## src/rtl/mem_port_arbiter.sv

```systemverilog
// mem_port_arbiter: round-robin owner of a single-port neighbour-table memory.
// A grant covers one whole client transaction (start pulse -> done); a watchdog
// forces release when the owner never raises done.
// Ports:
//   i_clock, i_nrst       clock, synchronous active-low reset
//   i_req                 level request per client
//   o_cl_start            one-cycle start pulse to the newly granted client
//   i_cl_done             client done levels (only the owner's, only in RUN)
//   i_cl_addr/_wr_en/_wdata  packed client memory requests
//   o_cl_rdata_c          memory read data broadcast to all clients
//   o_mem_addr_c/_wr_en_c/_wdata_c  memory request of the current owner
//   i_mem_rdata           memory read data
//   o_grant               one-hot current owner, 0 when idle
//   o_busy                high in START/RUN/RELEASE
//   o_timeout_err         sticky watchdog flag
//   o_err_id              client index of the most recent watchdog release
module mem_port_arbiter #(
  parameter int unsigned NUM_REQ = 4,
  parameter int unsigned ADDR_W  = 16,
  parameter int unsigned DATA_W  = 16,
  parameter int unsigned TIMEOUT = 1024
) (
  input  logic                         i_clock,
  input  logic                         i_nrst,
  input  logic [NUM_REQ-1:0]           i_req,
  output logic [NUM_REQ-1:0]           o_cl_start,
  input  logic [NUM_REQ-1:0]           i_cl_done,
  input  logic [NUM_REQ*ADDR_W-1:0]    i_cl_addr,
  input  logic [NUM_REQ-1:0]           i_cl_wr_en,
  input  logic [NUM_REQ*DATA_W-1:0]    i_cl_wdata,
  output logic [DATA_W-1:0]            o_cl_rdata_c,
  output logic [ADDR_W-1:0]            o_mem_addr_c,
  output logic                         o_mem_wr_en_c,
  output logic [DATA_W-1:0]            o_mem_wdata_c,
  input  logic [DATA_W-1:0]            i_mem_rdata,
  output logic [NUM_REQ-1:0]           o_grant,
  output logic                         o_busy,
  output logic                         o_timeout_err,
  output logic [$clog2(NUM_REQ)-1:0]   o_err_id
);

  localparam int unsigned IDX_W = $clog2(NUM_REQ);
  localparam int unsigned WD_W  = $clog2(TIMEOUT);

  typedef enum logic [1:0] {
    S_IDLE    = 2'd0,
    S_START   = 2'd1,
    S_RUN     = 2'd2,
    S_RELEASE = 2'd3
  } state_t;

  state_t             r_state, w_state_nxt;
  logic [NUM_REQ-1:0] r_grant, w_grant_nxt;
  logic [NUM_REQ-1:0] r_start, w_start_nxt;
  logic               r_busy, w_busy_nxt;
  logic               r_terr, w_terr_nxt;
  logic [IDX_W-1:0]   r_err_id, w_err_id_nxt;
  logic [IDX_W-1:0]   r_rr, w_rr_nxt;
  logic [IDX_W-1:0]   r_owner, w_owner_nxt;
  logic [WD_W-1:0]    r_wd, w_wd_nxt;

  logic               w_found;
  logic [IDX_W-1:0]   w_win;
  logic [IDX_W-1:0]   w_scan_idx;
  int unsigned        w_scan;
  logic [NUM_REQ-1:0] w_win_onehot;
  logic [IDX_W-1:0]   w_rr_after;
  logic [WD_W-1:0]    w_wd_inc;

  // Round-robin search: first requesting client at or after r_rr.
  always_comb begin
    w_found    = 1'b0;
    w_win      = '0;
    w_scan     = 0;
    w_scan_idx = '0;
    for (int unsigned k = 0; k < NUM_REQ; k++) begin
      w_scan = 32'(r_rr) + k;
      if (w_scan >= NUM_REQ) w_scan = w_scan - NUM_REQ;
      w_scan_idx = IDX_W'(w_scan);
      if (!w_found && i_req[w_scan_idx]) begin
        w_found = 1'b1;
        w_win   = w_scan_idx;
      end
    end
  end

  assign w_win_onehot = NUM_REQ'(1) << w_win;
  assign w_rr_after   = (r_owner == IDX_W'(NUM_REQ - 1)) ? '0 : r_owner + IDX_W'(1);
  // Watchdog counter saturates instead of wrapping.
  assign w_wd_inc     = (r_wd == '1) ? r_wd : r_wd + WD_W'(1);

  // Next-state and registered-output logic.
  always_comb begin
    w_state_nxt  = r_state;
    w_grant_nxt  = r_grant;
    w_start_nxt  = '0;
    w_busy_nxt   = r_busy;
    w_terr_nxt   = r_terr;
    w_err_id_nxt = r_err_id;
    w_rr_nxt     = r_rr;
    w_owner_nxt  = r_owner;
    w_wd_nxt     = r_wd;
    case (r_state)
      S_IDLE: begin
        if (w_found) begin
          w_state_nxt = S_START;
          w_grant_nxt = w_win_onehot;
          w_start_nxt = w_win_onehot;
          w_busy_nxt  = 1'b1;
          w_owner_nxt = w_win;
        end
      end
      S_START: begin
        w_state_nxt = S_RUN;
        w_wd_nxt    = '0;
      end
      S_RUN: begin
        w_wd_nxt = w_wd_inc;
        // Done beats a simultaneous watchdog expiry.
        if (i_cl_done[r_owner]) begin
          w_state_nxt = S_RELEASE;
          w_grant_nxt = '0;
        end else if (r_wd == WD_W'(TIMEOUT - 1)) begin
          w_state_nxt  = S_RELEASE;
          w_grant_nxt  = '0;
          w_terr_nxt   = 1'b1;
          w_err_id_nxt = r_owner;
        end
      end
      S_RELEASE: begin
        w_state_nxt = S_IDLE;
        w_busy_nxt  = 1'b0;
        w_rr_nxt    = w_rr_after;
      end
      default: w_state_nxt = S_IDLE;
    endcase
  end

  // State and output registers.
  always_ff @(posedge i_clock) begin
    if (!i_nrst) begin
      r_state  <= S_IDLE;
      r_grant  <= '0;
      r_start  <= '0;
      r_busy   <= 1'b0;
      r_terr   <= 1'b0;
      r_err_id <= '0;
      r_rr     <= '0;
      r_owner  <= '0;
      r_wd     <= '0;
    end else begin
      r_state  <= w_state_nxt;
      r_grant  <= w_grant_nxt;
      r_start  <= w_start_nxt;
      r_busy   <= w_busy_nxt;
      r_terr   <= w_terr_nxt;
      r_err_id <= w_err_id_nxt;
      r_rr     <= w_rr_nxt;
      r_owner  <= w_owner_nxt;
      r_wd     <= w_wd_nxt;
    end
  end

  // AND-OR mux from the one-hot grant; everything reads zero while idle.
  always_comb begin
    o_mem_addr_c  = '0;
    o_mem_wdata_c = '0;
    o_mem_wr_en_c = 1'b0;
    for (int unsigned n = 0; n < NUM_REQ; n++) begin
      if (r_grant[n]) begin
        o_mem_addr_c  = o_mem_addr_c  | i_cl_addr[n*ADDR_W +: ADDR_W];
        o_mem_wdata_c = o_mem_wdata_c | i_cl_wdata[n*DATA_W +: DATA_W];
        o_mem_wr_en_c = o_mem_wr_en_c | i_cl_wr_en[n];
      end
    end
  end

  assign o_cl_rdata_c  = i_mem_rdata;
  assign o_grant       = r_grant;
  assign o_cl_start    = r_start;
  assign o_busy        = r_busy;
  assign o_timeout_err = r_terr;
  assign o_err_id      = r_err_id;

endmodule

```

## config.mk

```make
export PLATFORM = ihp-sg13g2
export DESIGN_NAME = mem_port_arbiter
export DESIGN_NICKNAME = d
export VERILOG_FILES = /design/src/rtl/mem_port_arbiter.sv
export SDC_FILE = /design/constraint.sdc
export NUM_CORES = 1
export LEC_CHECK = 0
export ABC_AREA = 1
export BUFFER_PORTS_ARGS = -buffer_cell sg13g2_buf_4
export CORE_MARGIN = 35
export CORE_UTILIZATION = 38
export DETAILED_ROUTE_END_ITERATION = 8
export GPL_TIMING_DRIVEN = 0
export PLACE_DENSITY = 0.78
export SLEW_MARGIN = 20
export SYNTH_ARGS = -nofsm -noshare
export SYNTH_HDL_FRONTEND = slang
export SYNTH_SLANG_ARGS = --single-unit
```

## constraint.sdc

```tcl
create_clock -name i_clock -period 1.21 [get_ports i_clock]
set_clock_uncertainty 0.1 [all_clocks]
set_input_delay 0.121 -clock i_clock [delete_from_list [all_inputs] [get_ports i_clock]]
set_output_delay 0.121 -clock i_clock [all_outputs]
set_load 0.03 [all_outputs]
```

## ihp-sg13g2_excerpts/config.mk

```make
# Some lines of ihp-sg13g2/config.mk
# The design's config.mk overrides what is set with ?=.
export DONT_USE_CELLS += \
sg13g2_lgcp_1 \
sg13g2_sighold \
sg13g2_slgcp_1 \
sg13g2_dfrbp_2
export IO_PLACER_V ?= Metal2
export IO_PLACER_H ?= Metal3
export CORE_MARGIN ?= 17.5
export PLACE_DENSITY ?= 0.65
export MIN_ROUTING_LAYER    ?= Metal2
export MAX_ROUTING_LAYER    ?= Metal5
```

## ihp-sg13g2_excerpts/tech.lef

```lef
# Some lines of ihp-sg13g2/lef/sg13g2_tech.lef
LAYER Metal2
  TYPE ROUTING ;
  DIRECTION VERTICAL ;
  PITCH 0.48 ;
  WIDTH 0.20 ;
END Metal2
LAYER Metal3
  TYPE ROUTING ;
  DIRECTION HORIZONTAL ;
  PITCH 0.42 ;
  WIDTH 0.20 ;
END Metal3
LAYER Metal4
  TYPE ROUTING ;
  DIRECTION VERTICAL ;
  PITCH 0.48 ;
  WIDTH 0.20 ;
END Metal4
LAYER Metal5
  TYPE ROUTING ;
  DIRECTION HORIZONTAL ;
  PITCH 0.42 ;
  WIDTH 0.20 ;
END Metal5
# Some lines of ihp-sg13g2/lef/sg13g2_stdcell.lef
SITE CoreSite
  CLASS CORE ;
  SIZE 0.48 BY 3.78 ;
END CoreSite
```

## ihp-sg13g2_excerpts/setRC.tcl

```tcl
# Some lines of ihp-sg13g2/setRC.tcl
# kohm/um and pF/um, for estimates until the routed wires are extracted.
set_layer_rc -layer Metal2 -resistance 2.53519E-03 -capacitance 1.69121E-04
set_layer_rc -layer Metal3 -resistance 1.54329E-03 -capacitance 1.82832E-04
set_layer_rc -layer Metal4 -resistance 6.31424E-04 -capacitance 1.66454E-04
set_layer_rc -layer Metal5 -resistance 6.84051E-04 -capacitance 8.57431E-05
set_wire_rc -signal -resistance 2.07259E-03 -capacitance 1.73072E-04
set_wire_rc -clock -resistance 2.48603E-03 -capacitance 1.44812E-04
```

## ihp-sg13g2_excerpts/cells.lib

```liberty
/* Parts of the Liberty data used for synthesis and timing (excerpt, values as in the source).
   Cells: for some kinds of gate, the type with the most total area after synthesis of the first
   run. It also covers part of the worst setup path after synthesis of the first run. Some of that
   path's arcs have their delay table, with only the index points near the path's slews and loads.
   Everything else is left out. */
/* ihp-sg13g2/lib/sg13g2_stdcell_typ_1p20V_25C.lib */
library (sg13g2_stdcell_typ_1p20V_25C) {
  delay_model : table_lookup;
  capacitive_load_unit (1,pf);
  leakage_power_unit : "1pW";
  time_unit : "1ns";
  voltage_unit : "1V";
  nom_temperature : 25;
  nom_voltage : 1.2;
  operating_conditions (sg13g2_stdcell_typ_1p20V_25C) {
    process : 1;
    temperature : 25;
    voltage : 1.2;
  }
  lu_table_template (TIMING_DELAY_7x7ds1) {
    variable_1 : input_net_transition;
    variable_2 : total_output_net_capacitance;
  }
  cell (sg13g2_a21oi_1) {
    area : 9.072;
    cell_leakage_power : 114.477;
    pin (Y) {
      direction : "output";
      function : "!((A1*A2)+B1)";
      timing () {
        related_pin : "A1";
        timing_sense : negative_unate;
        timing_type : combinational;
        cell_rise (TIMING_DELAY_7x7ds1) {
          index_1 ("0.0186, 0.0966");
          index_2 ("0.001, 0.0234");
          values ( \
            "0.0469102, 0.178703", \
            "0.0726478, 0.211162" \
          );
        }
      }
    }
    pin (A1) {
      direction : "input";
      capacitance : 0.00301392;
    }
    pin (A2) {
      direction : "input";
      capacitance : 0.00304949;
    }
    pin (B1) {
      direction : "input";
      capacitance : 0.00287829;
    }
  }
  cell (sg13g2_buf_1) {
    area : 7.2576;
    cell_leakage_power : 110.317;
    pin (X) {
      direction : "output";
      function : "A";
    }
    pin (A) {
      direction : "input";
      capacitance : 0.00226339;
    }
  }
  cell (sg13g2_dfrbpq_1) {
    area : 48.9888;
    cell_leakage_power : 510.516;
    pin (Q) {
      direction : "output";
      function : "IQ";
      timing () {
        related_pin : "CLK";
        timing_sense : non_unate;
        timing_type : rising_edge;
        cell_rise (TIMING_DELAY_7x7ds1) {
          index_1 ("0.0186, 0.0966");
          index_2 ("0.001, 0.0234");
          values ( \
            "0.156312, 0.221556", \
            "0.193883, 0.259702" \
          );
        }
      }
    }
    pin (CLK) {
      direction : "input";
      capacitance : 0.00276968;
    }
    pin (D) {
      direction : "input";
      capacitance : 0.00141962;
    }
    pin (RESET_B) {
      direction : "input";
      capacitance : 0.00508666;
    }
    ff (IQ,IQN) {
      clear : "RESET_B'";
      clocked_on : "CLK";
      next_state : "D";
    }
  }
  cell (sg13g2_nand2_1) {
    area : 7.2576;
    cell_leakage_power : 81.2456;
    pin (Y) {
      direction : "output";
      function : "!(A*B)";
    }
    pin (A) {
      direction : "input";
      capacitance : 0.00288593;
    }
    pin (B) {
      direction : "input";
      capacitance : 0.00297812;
    }
  }
  cell (sg13g2_nand2_2) {
    area : 10.8864;
    pin (Y) {
      direction : "output";
      function : "!(A*B)";
      timing () {
        related_pin : "A";
        timing_sense : negative_unate;
        timing_type : combinational;
        cell_rise (TIMING_DELAY_7x7ds1) {
          index_1 ("0.0186, 0.0966, 0.174");
          index_2 ("0.001, 0.0468");
          values ( \
            "0.0204448, 0.0866931", \
            "0.0389719, 0.129352", \
            "0.0479238, 0.162963" \
          );
        }
      }
      timing () {
        related_pin : "B";
        timing_sense : negative_unate;
        timing_type : combinational;
        cell_fall (TIMING_DELAY_7x7ds1) {
          index_1 ("0.0186, 0.0966");
          index_2 ("0.001, 0.0468");
          values ( \
            "0.0335398, 0.133185", \
            "0.0573555, 0.170153" \
          );
        }
      }
    }
    pin (A) {
      direction : "input";
      capacitance : 0.00559162;
    }
    pin (B) {
      direction : "input";
      capacitance : 0.00571313;
    }
  }
  cell (sg13g2_nand3_1) {
    area : 9.072;
    pin (Y) {
      direction : "output";
      function : "!(A*B*C)";
      timing () {
        related_pin : "A";
        timing_sense : negative_unate;
        timing_type : combinational;
        cell_fall (TIMING_DELAY_7x7ds1) {
          index_1 ("0.0186, 0.0966");
          index_2 ("0.001, 0.0234");
          values ( \
            "0.0439296, 0.180243", \
            "0.0694206, 0.217081" \
          );
        }
      }
    }
    pin (A) {
      direction : "input";
      capacitance : 0.00287977;
    }
    pin (B) {
      direction : "input";
      capacitance : 0.00300949;
    }
    pin (C) {
      direction : "input";
      capacitance : 0.00297917;
    }
  }
  cell (sg13g2_nor2_1) {
    area : 7.2576;
    cell_leakage_power : 82.9235;
    pin (Y) {
      direction : "output";
      function : "!(A+B)";
    }
    pin (A) {
      direction : "input";
      capacitance : 0.00304068;
    }
    pin (B) {
      direction : "input";
      capacitance : 0.00291906;
    }
  }
  cell (sg13g2_nor3_2) {
    area : 16.3296;
    pin (Y) {
      direction : "output";
      function : "!(A+B+C)";
      timing () {
        related_pin : "C";
        timing_sense : negative_unate;
        timing_type : combinational;
        cell_rise (TIMING_DELAY_7x7ds1) {
          index_1 ("0.0186, 0.0966, 0.174");
          index_2 ("0.001, 0.0468");
          values ( \
            "0.0462979, 0.253526", \
            "0.0695274, 0.282839", \
            "0.0837911, 0.313448" \
          );
        }
      }
    }
    pin (A) {
      direction : "input";
      capacitance : 0.00575969;
    }
    pin (B) {
      direction : "input";
      capacitance : 0.0057518;
    }
    pin (C) {
      direction : "input";
      capacitance : 0.00557185;
    }
  }
}
```

# The excerpt's cells in the synthesized netlist of the first run
# synth_cell_usage
cell_type,n,total_area_um2
dfrbpq_1,28,1371.7
nand2_1,164,1190.2
buf_1,34,246.8
a21oi_1,22,199.6
nand3_1,22,199.6
nor2_1,24,174.2
nand2_2,3,32.7
nor3_2,2,32.7
other types (14),94,845.4
total,393,4292.8

# Worst setup path after synthesis of the first run, arc by arc
# No wires, ideal clock.
# synth_launch
path_type,register -> register
launch_clk_at_ns,0.0000
# synth_path_arcs
cell_type,pins,edges,input_transition_ns,fanout,output_load_pF,arc_delay_ns
dfrbpq_1,CLK->Q,rise->rise,0.0000,3,0.0120,0.1793
nand2_2,B->Y,rise->fall,0.0593,4,0.0140,0.0761
nor3_2,C->Y,fall->rise,0.0592,3,0.0088,0.0940
nand3_1,A->Y,rise->fall,0.0962,4,0.0142,0.1562
nor3_2,C->Y,fall->rise,0.1456,2,0.0058,0.1022
nand3_1,A->Y,rise->fall,0.0919,3,0.0139,0.1522
nand2_2,A->Y,fall->rise,0.1428,10,0.0292,0.1090
nand3_1,A->Y,rise->fall,0.0891,1,0.0030,0.0803
a21oi_1,A1->Y,fall->rise,0.0621,1,0.0014,0.0638
# synth_path_end
arrival_time_ns,1.0131
t_required_ns,0.9838
setup_slack_ns,-0.0294

==> results of run 1 <==
[power by group]
group / internal (mW) / total [mW] / switching, mW
Sequential: 1.34 / 1.39 / 0.0473
Combinational: 0.863 / 1.84 / 0.974
Clock: 0.181 / 0.368 / 0.188
Total: 2.38 / 3.59 / 1.21
[registers in the layout, summed over array words and instances (netlist names)]
register / count
r_wd: 10
o_cl_start: 4
o_grant: 4
o_err_id: 2
r_owner: 2
r_rr: 2
r_state: 2
o_busy: 1
o_timeout_err: 1
[worst max-delay path: stages, from the launching register on]
cell and delay [ns]:
dfrbpq_2 0.20, buf_8 0.08, buf_16 0.07, o21ai_1 0.14
nor2_2 0.09, inv_2 0.06, nand3b_1 0.14, nor2_2 0.09
nor2_2 0.07, inv_2 0.04, nand2_2 0.07, nor2_2 0.09
buf_2 0.09
[cell usage in the layout, fill, tap and decap left out]
cell type,instances
buf_4,214
nand2_1,154
buf_1,55
nand4_1,34
tiehi,28
inv_1,24
nand3_1,22
dfrbpq_1,21
a21oi_1,17
nor2_1,16
buf_2,15
nand2_2,13
buf_8,9
nor2_2,9
o21ai_1,8
dfrbpq_2,7
inv_2,5
nand2b_1,5
a21oi_2,5
nor3_2,4
nor3_1,3
xnor2_1,2
nand2b_2,2
a22oi_1,2
nor2b_2,2
nand3b_1,1
and2_2,1
buf_16,1
[final cells by class]
type	instances	area, um^2
buffer	31	306.6
fill	508	2564
inverter	29	166.9
multi-input combinational	300	2609
timing repair buffer	255	3498
tie	28	203.2
clock buffer	8	94.35
sequential	28	1384
[cells by family (layout without fill, tap and decap cells)]
logic type	Yosys count	count (layout)	synth area share, %
other	1	28	0.1691
flip-flops	28	28	31.95
buffers and inverters	64	323	9.975
AO/OA/AOI/OAI	32	32	6.845
AND/OR/NAND/NOR	266	266	50.38
XOR/XNOR	2	2	0.6763
[per-layer routing]
layer,wire [um],up-vias,GRT usage [%]
Metal2,10020,1677,19.55
Metal1,-,1827,-
Metal5,0,-,0
Metal3,12510,96,18.20
Metal4,367,0,0
[how the worst max path moves through the flow]
stage,depth (start not counted),endpoint,start
finish,12,o_cl_start[2]$_SDFF_PN0_,r_rr[0]$_SDFFE_PN0P_
CTS,9,o_err_id[0]$_SDFFE_PN0P_,r_wd[0]$_SDFFE_PN0P_
detailed placement,10,o_grant[2]$_SDFFE_PN0P_,r_rr[0]$_SDFFE_PN0P_
global placement,9,o_grant[2]$_SDFFE_PN0P_,r_rr[0]$_SDFFE_PN0P_
floorplan,8,r_wd[2]$_SDFFE_PN0P_,r_wd[1]$_SDFFE_PN0P_
global route,13,o_grant[2]$_SDFFE_PN0P_,r_rr[0]$_SDFFE_PN0P_
[repair_timing]
action | in CTS | in global routing
setup buffers | 24 | 12
gates resized for setup | 56 | 38
pin swaps | 18 | 21
endpoints found under the setup margin | 56 | 55
==> impl_metrics.json, run 1 <==
{
  "run_status": "complete, but fails checks",
  "failing_checks": "setup timing",
  "timing.final.hold_violations": 0,
  "timing.setup.tns_ns": -3.812,
  "max-clock-path-buffers": 2,
  "grt_usage_pct": 9.427,
  "power.density_nw_per_um2": 435.0,
  "grt_antenna_before_repair": 0,
  "antenna_cells_inserted": 0,
  "cts.reportedPaths.clkPinSlew_ns": 0.05,
  "min_path_cells": 3,
  "ir_drop_uv": 7902,
  "place_inst": 639,
  "critical_path_required_ns": 1.19,
  "timing.critical_path.arrival_ns": 1.43,
  "report.final.setup_viol": 23,
  "synth_common_cells": "nand2_1, buf_1, nand4_1",
  "post-route-worst-setup-slack_ns": -0.2357,
  "period_minus_slack_ns": 1.446,
  "cts_buf_count": 5,
  "clk_latency_ns": 0.19,
  "synth_top_area_share_pct": 31.95,
  "synthDistinctLibCells": 22,
  "ys_ff_latch": 28,
  "clkSinkCount": 28,
  "cell_rows": 27,
  "floorplan.tapcells": 0,
  "drc": 0,
  "detail-route-antenna-nets": 0,
  "grt_max_degree": 9,
  "fmax_mhz": 691.7,
  "fp.coreArea_um2": 10830,
  "post_drt_wl_per_cell_um": 33.71,
  "avgViaCountPerCell": 5.302,
  "synthDominantAreaCellType": "dfrbpq_1",
  "hold_sp": "i_nrst",
  "drt_iter0_markers": 175,
  "regToRegEndpoint": "o_cl_start[2]$_SDFF_PN0_",
  "worst-setup-path-type": "register to register",
  "postSynthCellCount": 393,
  "holdWs_ns": 0.04377,
  "start_util_pct": 39.65,
  "slew-limit-headroom_pct": 91.17,
  "cellLeakagePower_nw": 241.3,
  "critPathMaxFanout": 8,
  "ys.flop_type": "dfrbpq_1",
  "post_synth_instance_area_um2": 4293,
  "slew_viol_final": 0,
  "grt_setup_unrepaired": "yes",
  "num-nets-final": 836,
  "io_pins": 219,
  "critPathCaptureType": "register",
  "grt-ovfl-total": 0,
  "worst_r2r_path_depth": 12,
  "syn_to_final_growth_pct": 92.48,
  "post-layout-total-power_mw": 3.594,
  "post_cts_hold_buffer_count": 0,
  "fp.dieH_um": 176.3,
  "crit-reg2reg-launch": "r_rr[0]$_SDFFE_PN0P_",
  "period_utilization_post_route_pct": 119.5,
  "synth_seq_area_share_pct": 31.95,
  "detailed_place.area_um2": 7542,
  "min_to": "o_grant[2]$_SDFFE_PN0P_",
  "reg2reg_setup_slack_ns": -0.24,
  "count_of_maximum_capacitance_violations": 0,
  "drive_above_1_share_pct": 42.27,
  "synthesis.area_per_instance_um2": 10.92,
  "clock_tree_from_tritoncts": "built",
  "drt_wl_total_um": 22890,
  "htree_levels": 2,
  "total_number_of_vias": 3600,
  "synth_warnings": 1,
  "place.port_buffers": 201,
  "count_leader_synth": "nand2_1",
  "setup.worst_path.start_class": "register",
  "hold_path.class": "input port to register",
  "routabilityCongestion": 0.6929,
  "post-route-util_pct": 76.32,
  "place_hpwl_um": 20450,
  "chipWidth_um": 176.3,
  "design.die.area_um2": 31080,
  "first_pass_iters": 4,
  "dp_slack_ns": -0.4124,
  "drv_fanout": 0,
  "grt_pass1_vias": 3473,
  "clock_tree.root_cell": "buf_4",
  "fin_cells": 679,
  "ys_top_cells_by_area": "dfrbpq_1, nand2_1, nand4_1",
  "finish.instance_area_um2": 8263,
  "tightest_slew_ns": 0.2213,
  "global_route_wire_length_before_repair_um": 31130
}
No activity file was read; power rests on OpenSTA's default activity.
==> run 2, diff against run 1 <==
--- a/config.mk
+++ b/config.mk
@@ -5,13 +5,12 @@
 export SDC_FILE = /design/constraint.sdc
 export NUM_CORES = 1
 export LEC_CHECK = 0
-export ABC_AREA = 1
 export BUFFER_PORTS_ARGS = -buffer_cell sg13g2_buf_4
 export CORE_MARGIN = 35
-export CORE_UTILIZATION = 38
+export CORE_UTILIZATION = 37
 export DETAILED_ROUTE_END_ITERATION = 8
 export GPL_TIMING_DRIVEN = 0
-export PLACE_DENSITY = 0.78
+export PLACE_DENSITY = 0.8
 export SLEW_MARGIN = 20
 export SYNTH_ARGS = -nofsm -noshare
 export SYNTH_HDL_FRONTEND = slang
==> impl_metrics.json, run 2 <==
{
  "clkSinkCount": 28,
  "post_synth_instance_area_um2": 3859,
  "fmax_mhz": 814.0,
  "post-route-util_pct": 74.76,
  "critical-path-max-stage-delay_ns": 0.20,
  "syn_to_final_growth_pct": 93.75,
  "post-layout-total-power_mw": 2.753,
  "cell_rows": 26,
  "dp_slack_ns": -0.2276,
  "finish.instance_area_um2": 7477,
  "drc": 0,
  "grt-ovfl-total": 0,
  "routabilityCongestion": 0.7575,
  "critPathTopFamily": "simple AND/OR/NAND/NOR gates",
  "place.port_buffers": 202,
  "ir_drop_uv": 10150,
  "hold_path.class": "input port to register",
  "largest_reg_flops": 10,
  "cts.reportedPaths.clkPinSlew_ns": 0.05,
  "fin_cells": 567,
  "holdWs_ns": 0.03388,
  "total_number_of_vias": 3255,
  "grt_usage_pct": 9.158,
  "grt_antenna_before_repair": 0,
  "critical_path.n_buffers_inverters": 1,
  "num-nets-final": 727,
  "chipWidth_um": 172.1,
  "io_pins": 219,
  "design.die.area_um2": 29630,
  "area_occupied_by_multi_input_gates_um2": 2125,
  "cellLeakagePower_nw": 229.4,
  "fp.dieH_um": 172.1,
  "critical_path_required_ns": 1.19,
  "timing.critical_path.arrival_ns": 1.21,
  "clock_tree.root_cell": "buf_4",
  "clock_tree_from_tritoncts": "built",
  "synth_seq_area_share_pct": 35.57,
  "run_status": "complete, but fails checks",
  "layout_common_cells": "buf_4, a22oi_1, buf_1",
  "timing.final.hold_violations": 0,
  "count_of_maximum_capacitance_violations": 0,
  "drive_above_1_share_pct": 43.74,
  "period_minus_slack_ns": 1.228,
  "period_utilization_post_route_pct": 101.5,
  "grt_pass1_vias": 3004,
  "global_route_wire_length_before_repair_um": 27970,
  "failing_checks": "setup timing",
  "drt_wl_total_um": 21870,
  "detailed_place.area_um2": 7111,
  "ys.flop_type": "dfrbpq_1",
  "place_inst": 543,
  "synthDominantAreaCellType": "dfrbpq_1",
  "floorplan.tapcells": 0,
  "count_leader_synth": "a22oi_1",
  "synth_common_cells": "a22oi_1, nand2_1, buf_1",
  "detail-route-antenna-nets": 0,
  "slew_viol_final": 0,
  "post_drt_wl_per_cell_um": 38.57,
  "critPathMaxFanout": 5,
  "cp_slowest_cell": "dfrbpq_2",
  "start_util_pct": 38.59,
  "antenna_cells_inserted": 0,
  "most_frequent_standard_cell_in_the_layout_excluding_fill_and_tap_cells": "buf_4",
  "synthesis.area_per_instance_um2": 12.99,
  "ys_top_cells_by_area": "dfrbpq_1, a22oi_1, nand2_1",
  "power.density_nw_per_um2": 368.1,
  "timing.setup.tns_ns": -0.03266,
  "fp.coreArea_um2": 10000,
  "grt_max_degree": 9,
  "layout.area.seq_um2": 1392,
  "grt_setup_unrepaired": "yes",
  "critPathCaptureType": "register",
  "postSynthCellCount": 297,
  "report.final.setup_viol": 2,
  "synthDistinctLibCells": 28,
  "clk_latency_ns": 0.19,
  "synth_top_area_share_pct": 35.57,
  "avgViaCountPerCell": 5.741,
  "first_pass_iters": 4,
  "setup.worst_path.start_class": "register",
  "htree_levels": 2,
  "synth_warnings": 1,
  "ys_ff_latch": 28,
  "fillCellCount": 465,
  "post-route-worst-setup-slack_ns": -0.01845,
  "critical_path_cell_by_cell": "nand3_1 -> nor4_2 -> buf_2 -> o21ai_1 -> mux2_1 -> and2_1",
  "tightest_slew_ns": 0.3554,
  "cts_buf_count": 5,
  "most_flop_heavy_register": "r_wd",
  "max-clock-path-buffers": 2,
  "drv_fanout": 0,
  "place_hpwl_um": 19830,
  "worst-setup-path-type": "register to register",
  "slew-limit-headroom_pct": 85.83,
  "drt_iter0_markers": 231
}
[run 2: changes by cell type in the layout (fill, tap and decap cells not counted), sizes merged, moves of 4 or more]
cell / delta
inv: -13
and2: +4
nand3: -18
nand2: -119
a21oi: -6
a221oi: +5
nand4: -33
buf: -14
mux2: +7
a22oi: +66
o21ai: +6
nor2: -10
nor4: +4
[run 2: worst paths after layout]
check / from / endpoint / slack (ns) / cells past startpoint
max: r_wd[2]$_SDFFE_PN0P_ / o_err_id[1]$_SDFFE_PN0P_ / -0.02 / 6
max reg2reg: r_wd[2]$_SDFFE_PN0P_ / o_err_id[1]$_SDFFE_PN0P_ / -0.02 / 6
min reg2reg: r_wd[5]$_SDFFE_PN0P_ / r_wd[5]$_SDFFE_PN0P_ / 0.19 / 1
min: i_nrst / o_grant[0]$_SDFFE_PN0P_ / 0.03 / 3
[run 2: power by group]
part | internal (mW) | switching [mW]
Sequential | 1.30 | 0.0228
Clock | 0.153 | 0.181
Combinational | 0.551 | 0.547
Total | 2.00 | 0.751
[run 2: final cells by class]
type                            count  share of cell area (%)
Timing Repair Buffer              242                   44.12
Multi-Input combinational cell    215                   28.42
Inverter                           16                   1.165
Tie cell                           28                   2.718
Buffer                             33                   4.004
Sequential cell                    28                   18.61
Clock buffer                        5                  0.9706
[run 2: tightest hold or removal path, delay by kind of cell]
| kind | cells | cell delay (ns) |
|---|---|---|
| buf+inv | 1 | 0.08 |
| compound gates | 1 | 0.05 |
| simple gates | 1 | 0.04 |
[run 2: what timing repair did]
item,CTS,global route
hold buffers,0,0
resized for setup,24,22
setup endpoints to repair,45,47
pin swaps,3,7
setup buffers,10,13
[run 2: metal layers]
layer | global-route usage (%) | routed length (um)
Metal5 | 0.08457 | 58
Metal4 | 0.04552 | 528
Metal3 | 18.09 | 12510
Metal2 | 18.32 | 8774
[run 2: cell families after synthesis]
logic type                Yosys count  synth area share [%]
AOI/OAI and AO/OA                 104                 28.40
and+or+nand+nor                   103                 22.53
buffers and inverters              53                 9.644
DFF                                28                 35.57
muxes                               7                 3.293
xor gates and xnor gates            1                0.3764
other                               1                0.1882
==> run 3, diff against run 2 <==
--- a/config.mk
+++ b/config.mk
@@ -10,6 +10,7 @@
 export CORE_UTILIZATION = 37
 export DETAILED_ROUTE_END_ITERATION = 8
 export GPL_TIMING_DRIVEN = 0
+export HOLD_SLACK_MARGIN = 0.08
 export PLACE_DENSITY = 0.8
 export SLEW_MARGIN = 20
 export SYNTH_ARGS = -nofsm -noshare
==> impl_metrics.json, run 3 (same netlist as run 2, synthesis figures left out) <==
{
  "regToRegEndpoint": "o_err_id[1]$_SDFFE_PN0P_",
  "report.final.setup_viol": 2,
  "period_utilization_post_route_pct": 101.5,
  "setup.worst_path.start_class": "register",
  "cts_buf_count": 5,
  "cell_rows": 26,
  "post-route-util_pct": 74.93,
  "crit-reg2reg-launch": "r_wd[0]$_SDFFE_PN0P_",
  "antenna_cells_inserted": 0,
  "worst_r2r_path_depth": 6,
  "clkSinkCount": 28,
  "run_status": "complete, but fails checks",
  "failing_checks": "setup timing",
  "holdWs_ns": 0.1992,
  "reg2reg_setup_slack_ns": -0.02,
  "clock_tree_from_tritoncts": "built",
  "global_route_wire_length_before_repair_um": 27990,
  "fp.dieH_um": 172.1,
  "place_inst": 543,
  "drt_wl_total_um": 21930,
  "timing.critical_path.arrival_ns": 1.21,
  "critPathMaxFanout": 5,
  "routabilityCongestion": 0.7575,
  "critPathLaunch": "r_wd[0]$_SDFFE_PN0P_",
  "chipWidth_um": 172.1,
  "power.density_nw_per_um2": 367.3,
  "area_occupied_by_multi_input_gates_um2": 2125,
  "detail-route-antenna-nets": 0,
  "critPathCaptureType": "register",
  "detailed_place.area_um2": 7111,
  "critical_path_required_ns": 1.19,
  "most_frequent_standard_cell_in_the_layout_excluding_fill_and_tap_cells": "buf_4",
  "cts.reportedPaths.clkPinSlew_ns": 0.05,
  "drv_fanout": 0,
  "tightest_slew_ns": 0.3449,
  "slew_viol_final": 0,
  "fmax_mhz": 814.5,
  "grt_max_degree": 9,
  "layout.area.seq_um2": 1392,
  "largest_reg_flops": 10,
  "fp.coreArea_um2": 10000,
  "grt_setup_unrepaired": "yes",
  "most_flop_heavy_register": "r_wd",
  "post_drt_wl_per_cell_um": 38.61,
  "start_util_pct": 38.59,
  "layout_common_cells": "buf_4, a22oi_1, buf_1",
  "grt_pass1_vias": 3006,
  "first_pass_iters": 5,
  "period_minus_slack_ns": 1.228,
  "ir_drop_uv": 10180,
  "place.port_buffers": 202,
  "place_hpwl_um": 19830,
  "clock_tree.root_cell": "buf_4",
  "finish.instance_area_um2": 7493,
  "design.die.area_um2": 29630,
  "slew-limit-headroom_pct": 86.24,
  "grt-ovfl-total": 0,
  "num-nets-final": 728,
  "fin_cells": 568,
  "total_number_of_vias": 3215,
  "syn_to_final_growth_pct": 94.17,
  "post-route-worst-setup-slack_ns": -0.01774,
  "grt_usage_pct": 9.161,
  "timing.setup.tns_ns": -0.03160,
  "avgViaCountPerCell": 5.660,
  "post-layout-total-power_mw": 2.752,
  "io_pins": 219,
  "timing.critical_path.to": "o_err_id[1]$_SDFFE_PN0P_",
  "fillCellCount": 464,
  "hold_path.class": "register to register",
  "drt_iter0_markers": 212,
  "dp_slack_ns": -0.2276,
  "max-clock-path-buffers": 2,
  "timing.final.hold_violations": 0,
  "htree_levels": 2,
  "floorplan.tapcells": 0,
  "clk_latency_ns": 0.19,
  "worst-setup-path-type": "register to register",
  "cellLeakagePower_nw": 228.6,
  "drc": 0,
  "count_of_maximum_capacitance_violations": 0,
  "grt_antenna_before_repair": 0,
  "drive_above_1_share_pct": 43.66
}
[run 3: cell count changes in the layout (fill, tap and decap cells not counted), sizes merged]
cell         previous run  this run
dlygate4sd3             0         1
[run 3: repair_timing]
action                                  in CTS  in global routing
hold endpoints to repair                     5                  0
gates resized for setup                     24                 22
pin swaps                                    3                  7
hold buffers                                 1                  0
setup buffers                               10                 13
endpoints found under the setup margin      45                 47
[run 3: final cells by class]
class | instances | share of cell area (%)
Clock buffer | 5 | 0.9685
Timing Repair Buffer | 243 | 44.24
Multi-Input combinational cell | 215 | 28.35
Tie cell | 28 | 2.712
Sequential cell | 28 | 18.57
Inverter | 16 | 1.162
Buffer | 33 | 3.995
[run 3: how the worst min path moves through the flow]
stage	cells past startpoint	slack [ns]	endpoint	start
after floorplan	2	0.13	r_wd[4]$_SDFFE_PN0P_	i_nrst
after global placement	2	0.18	o_timeout_err$_SDFFE_PN0P_	o_timeout_err$_SDFFE_PN0P_
after detailed placement	2	0.19	o_timeout_err$_SDFFE_PN0P_	o_timeout_err$_SDFFE_PN0P_
after CTS	5	0.18	o_cl_start[3]$_SDFF_PN0_	i_req[3]
after global routing	1	0.22	r_wd[5]$_SDFFE_PN0P_	r_wd[5]$_SDFFE_PN0P_
final	1	0.20	r_wd[5]$_SDFFE_PN0P_	r_wd[5]$_SDFFE_PN0P_
[run 3: worst max-delay path: stages (launching register included)]
cell	delay, ns
dfrbpq_2	0.20
nand3_1	0.15
nor4_2	0.16
buf_2	0.13
o21ai_1	0.12
mux2_1	0.16
and2_1	0.09
[run 3: metal layers]
layer   up-vias  track usage, %  wire length, um
Metal1     1608               -                -
Metal2     1503           18.32             8807
Metal3      102           18.10            12500
Metal4        2         0.04552              568
Metal5        -         0.08457               58
[run 3: power by group]
part           switching [mW]  total [mW]  internal, mW
clock network           0.182       0.335         0.153
registers              0.0227        1.32          1.30
logic                   0.544        1.10         0.553
total                   0.749        2.75          2.00
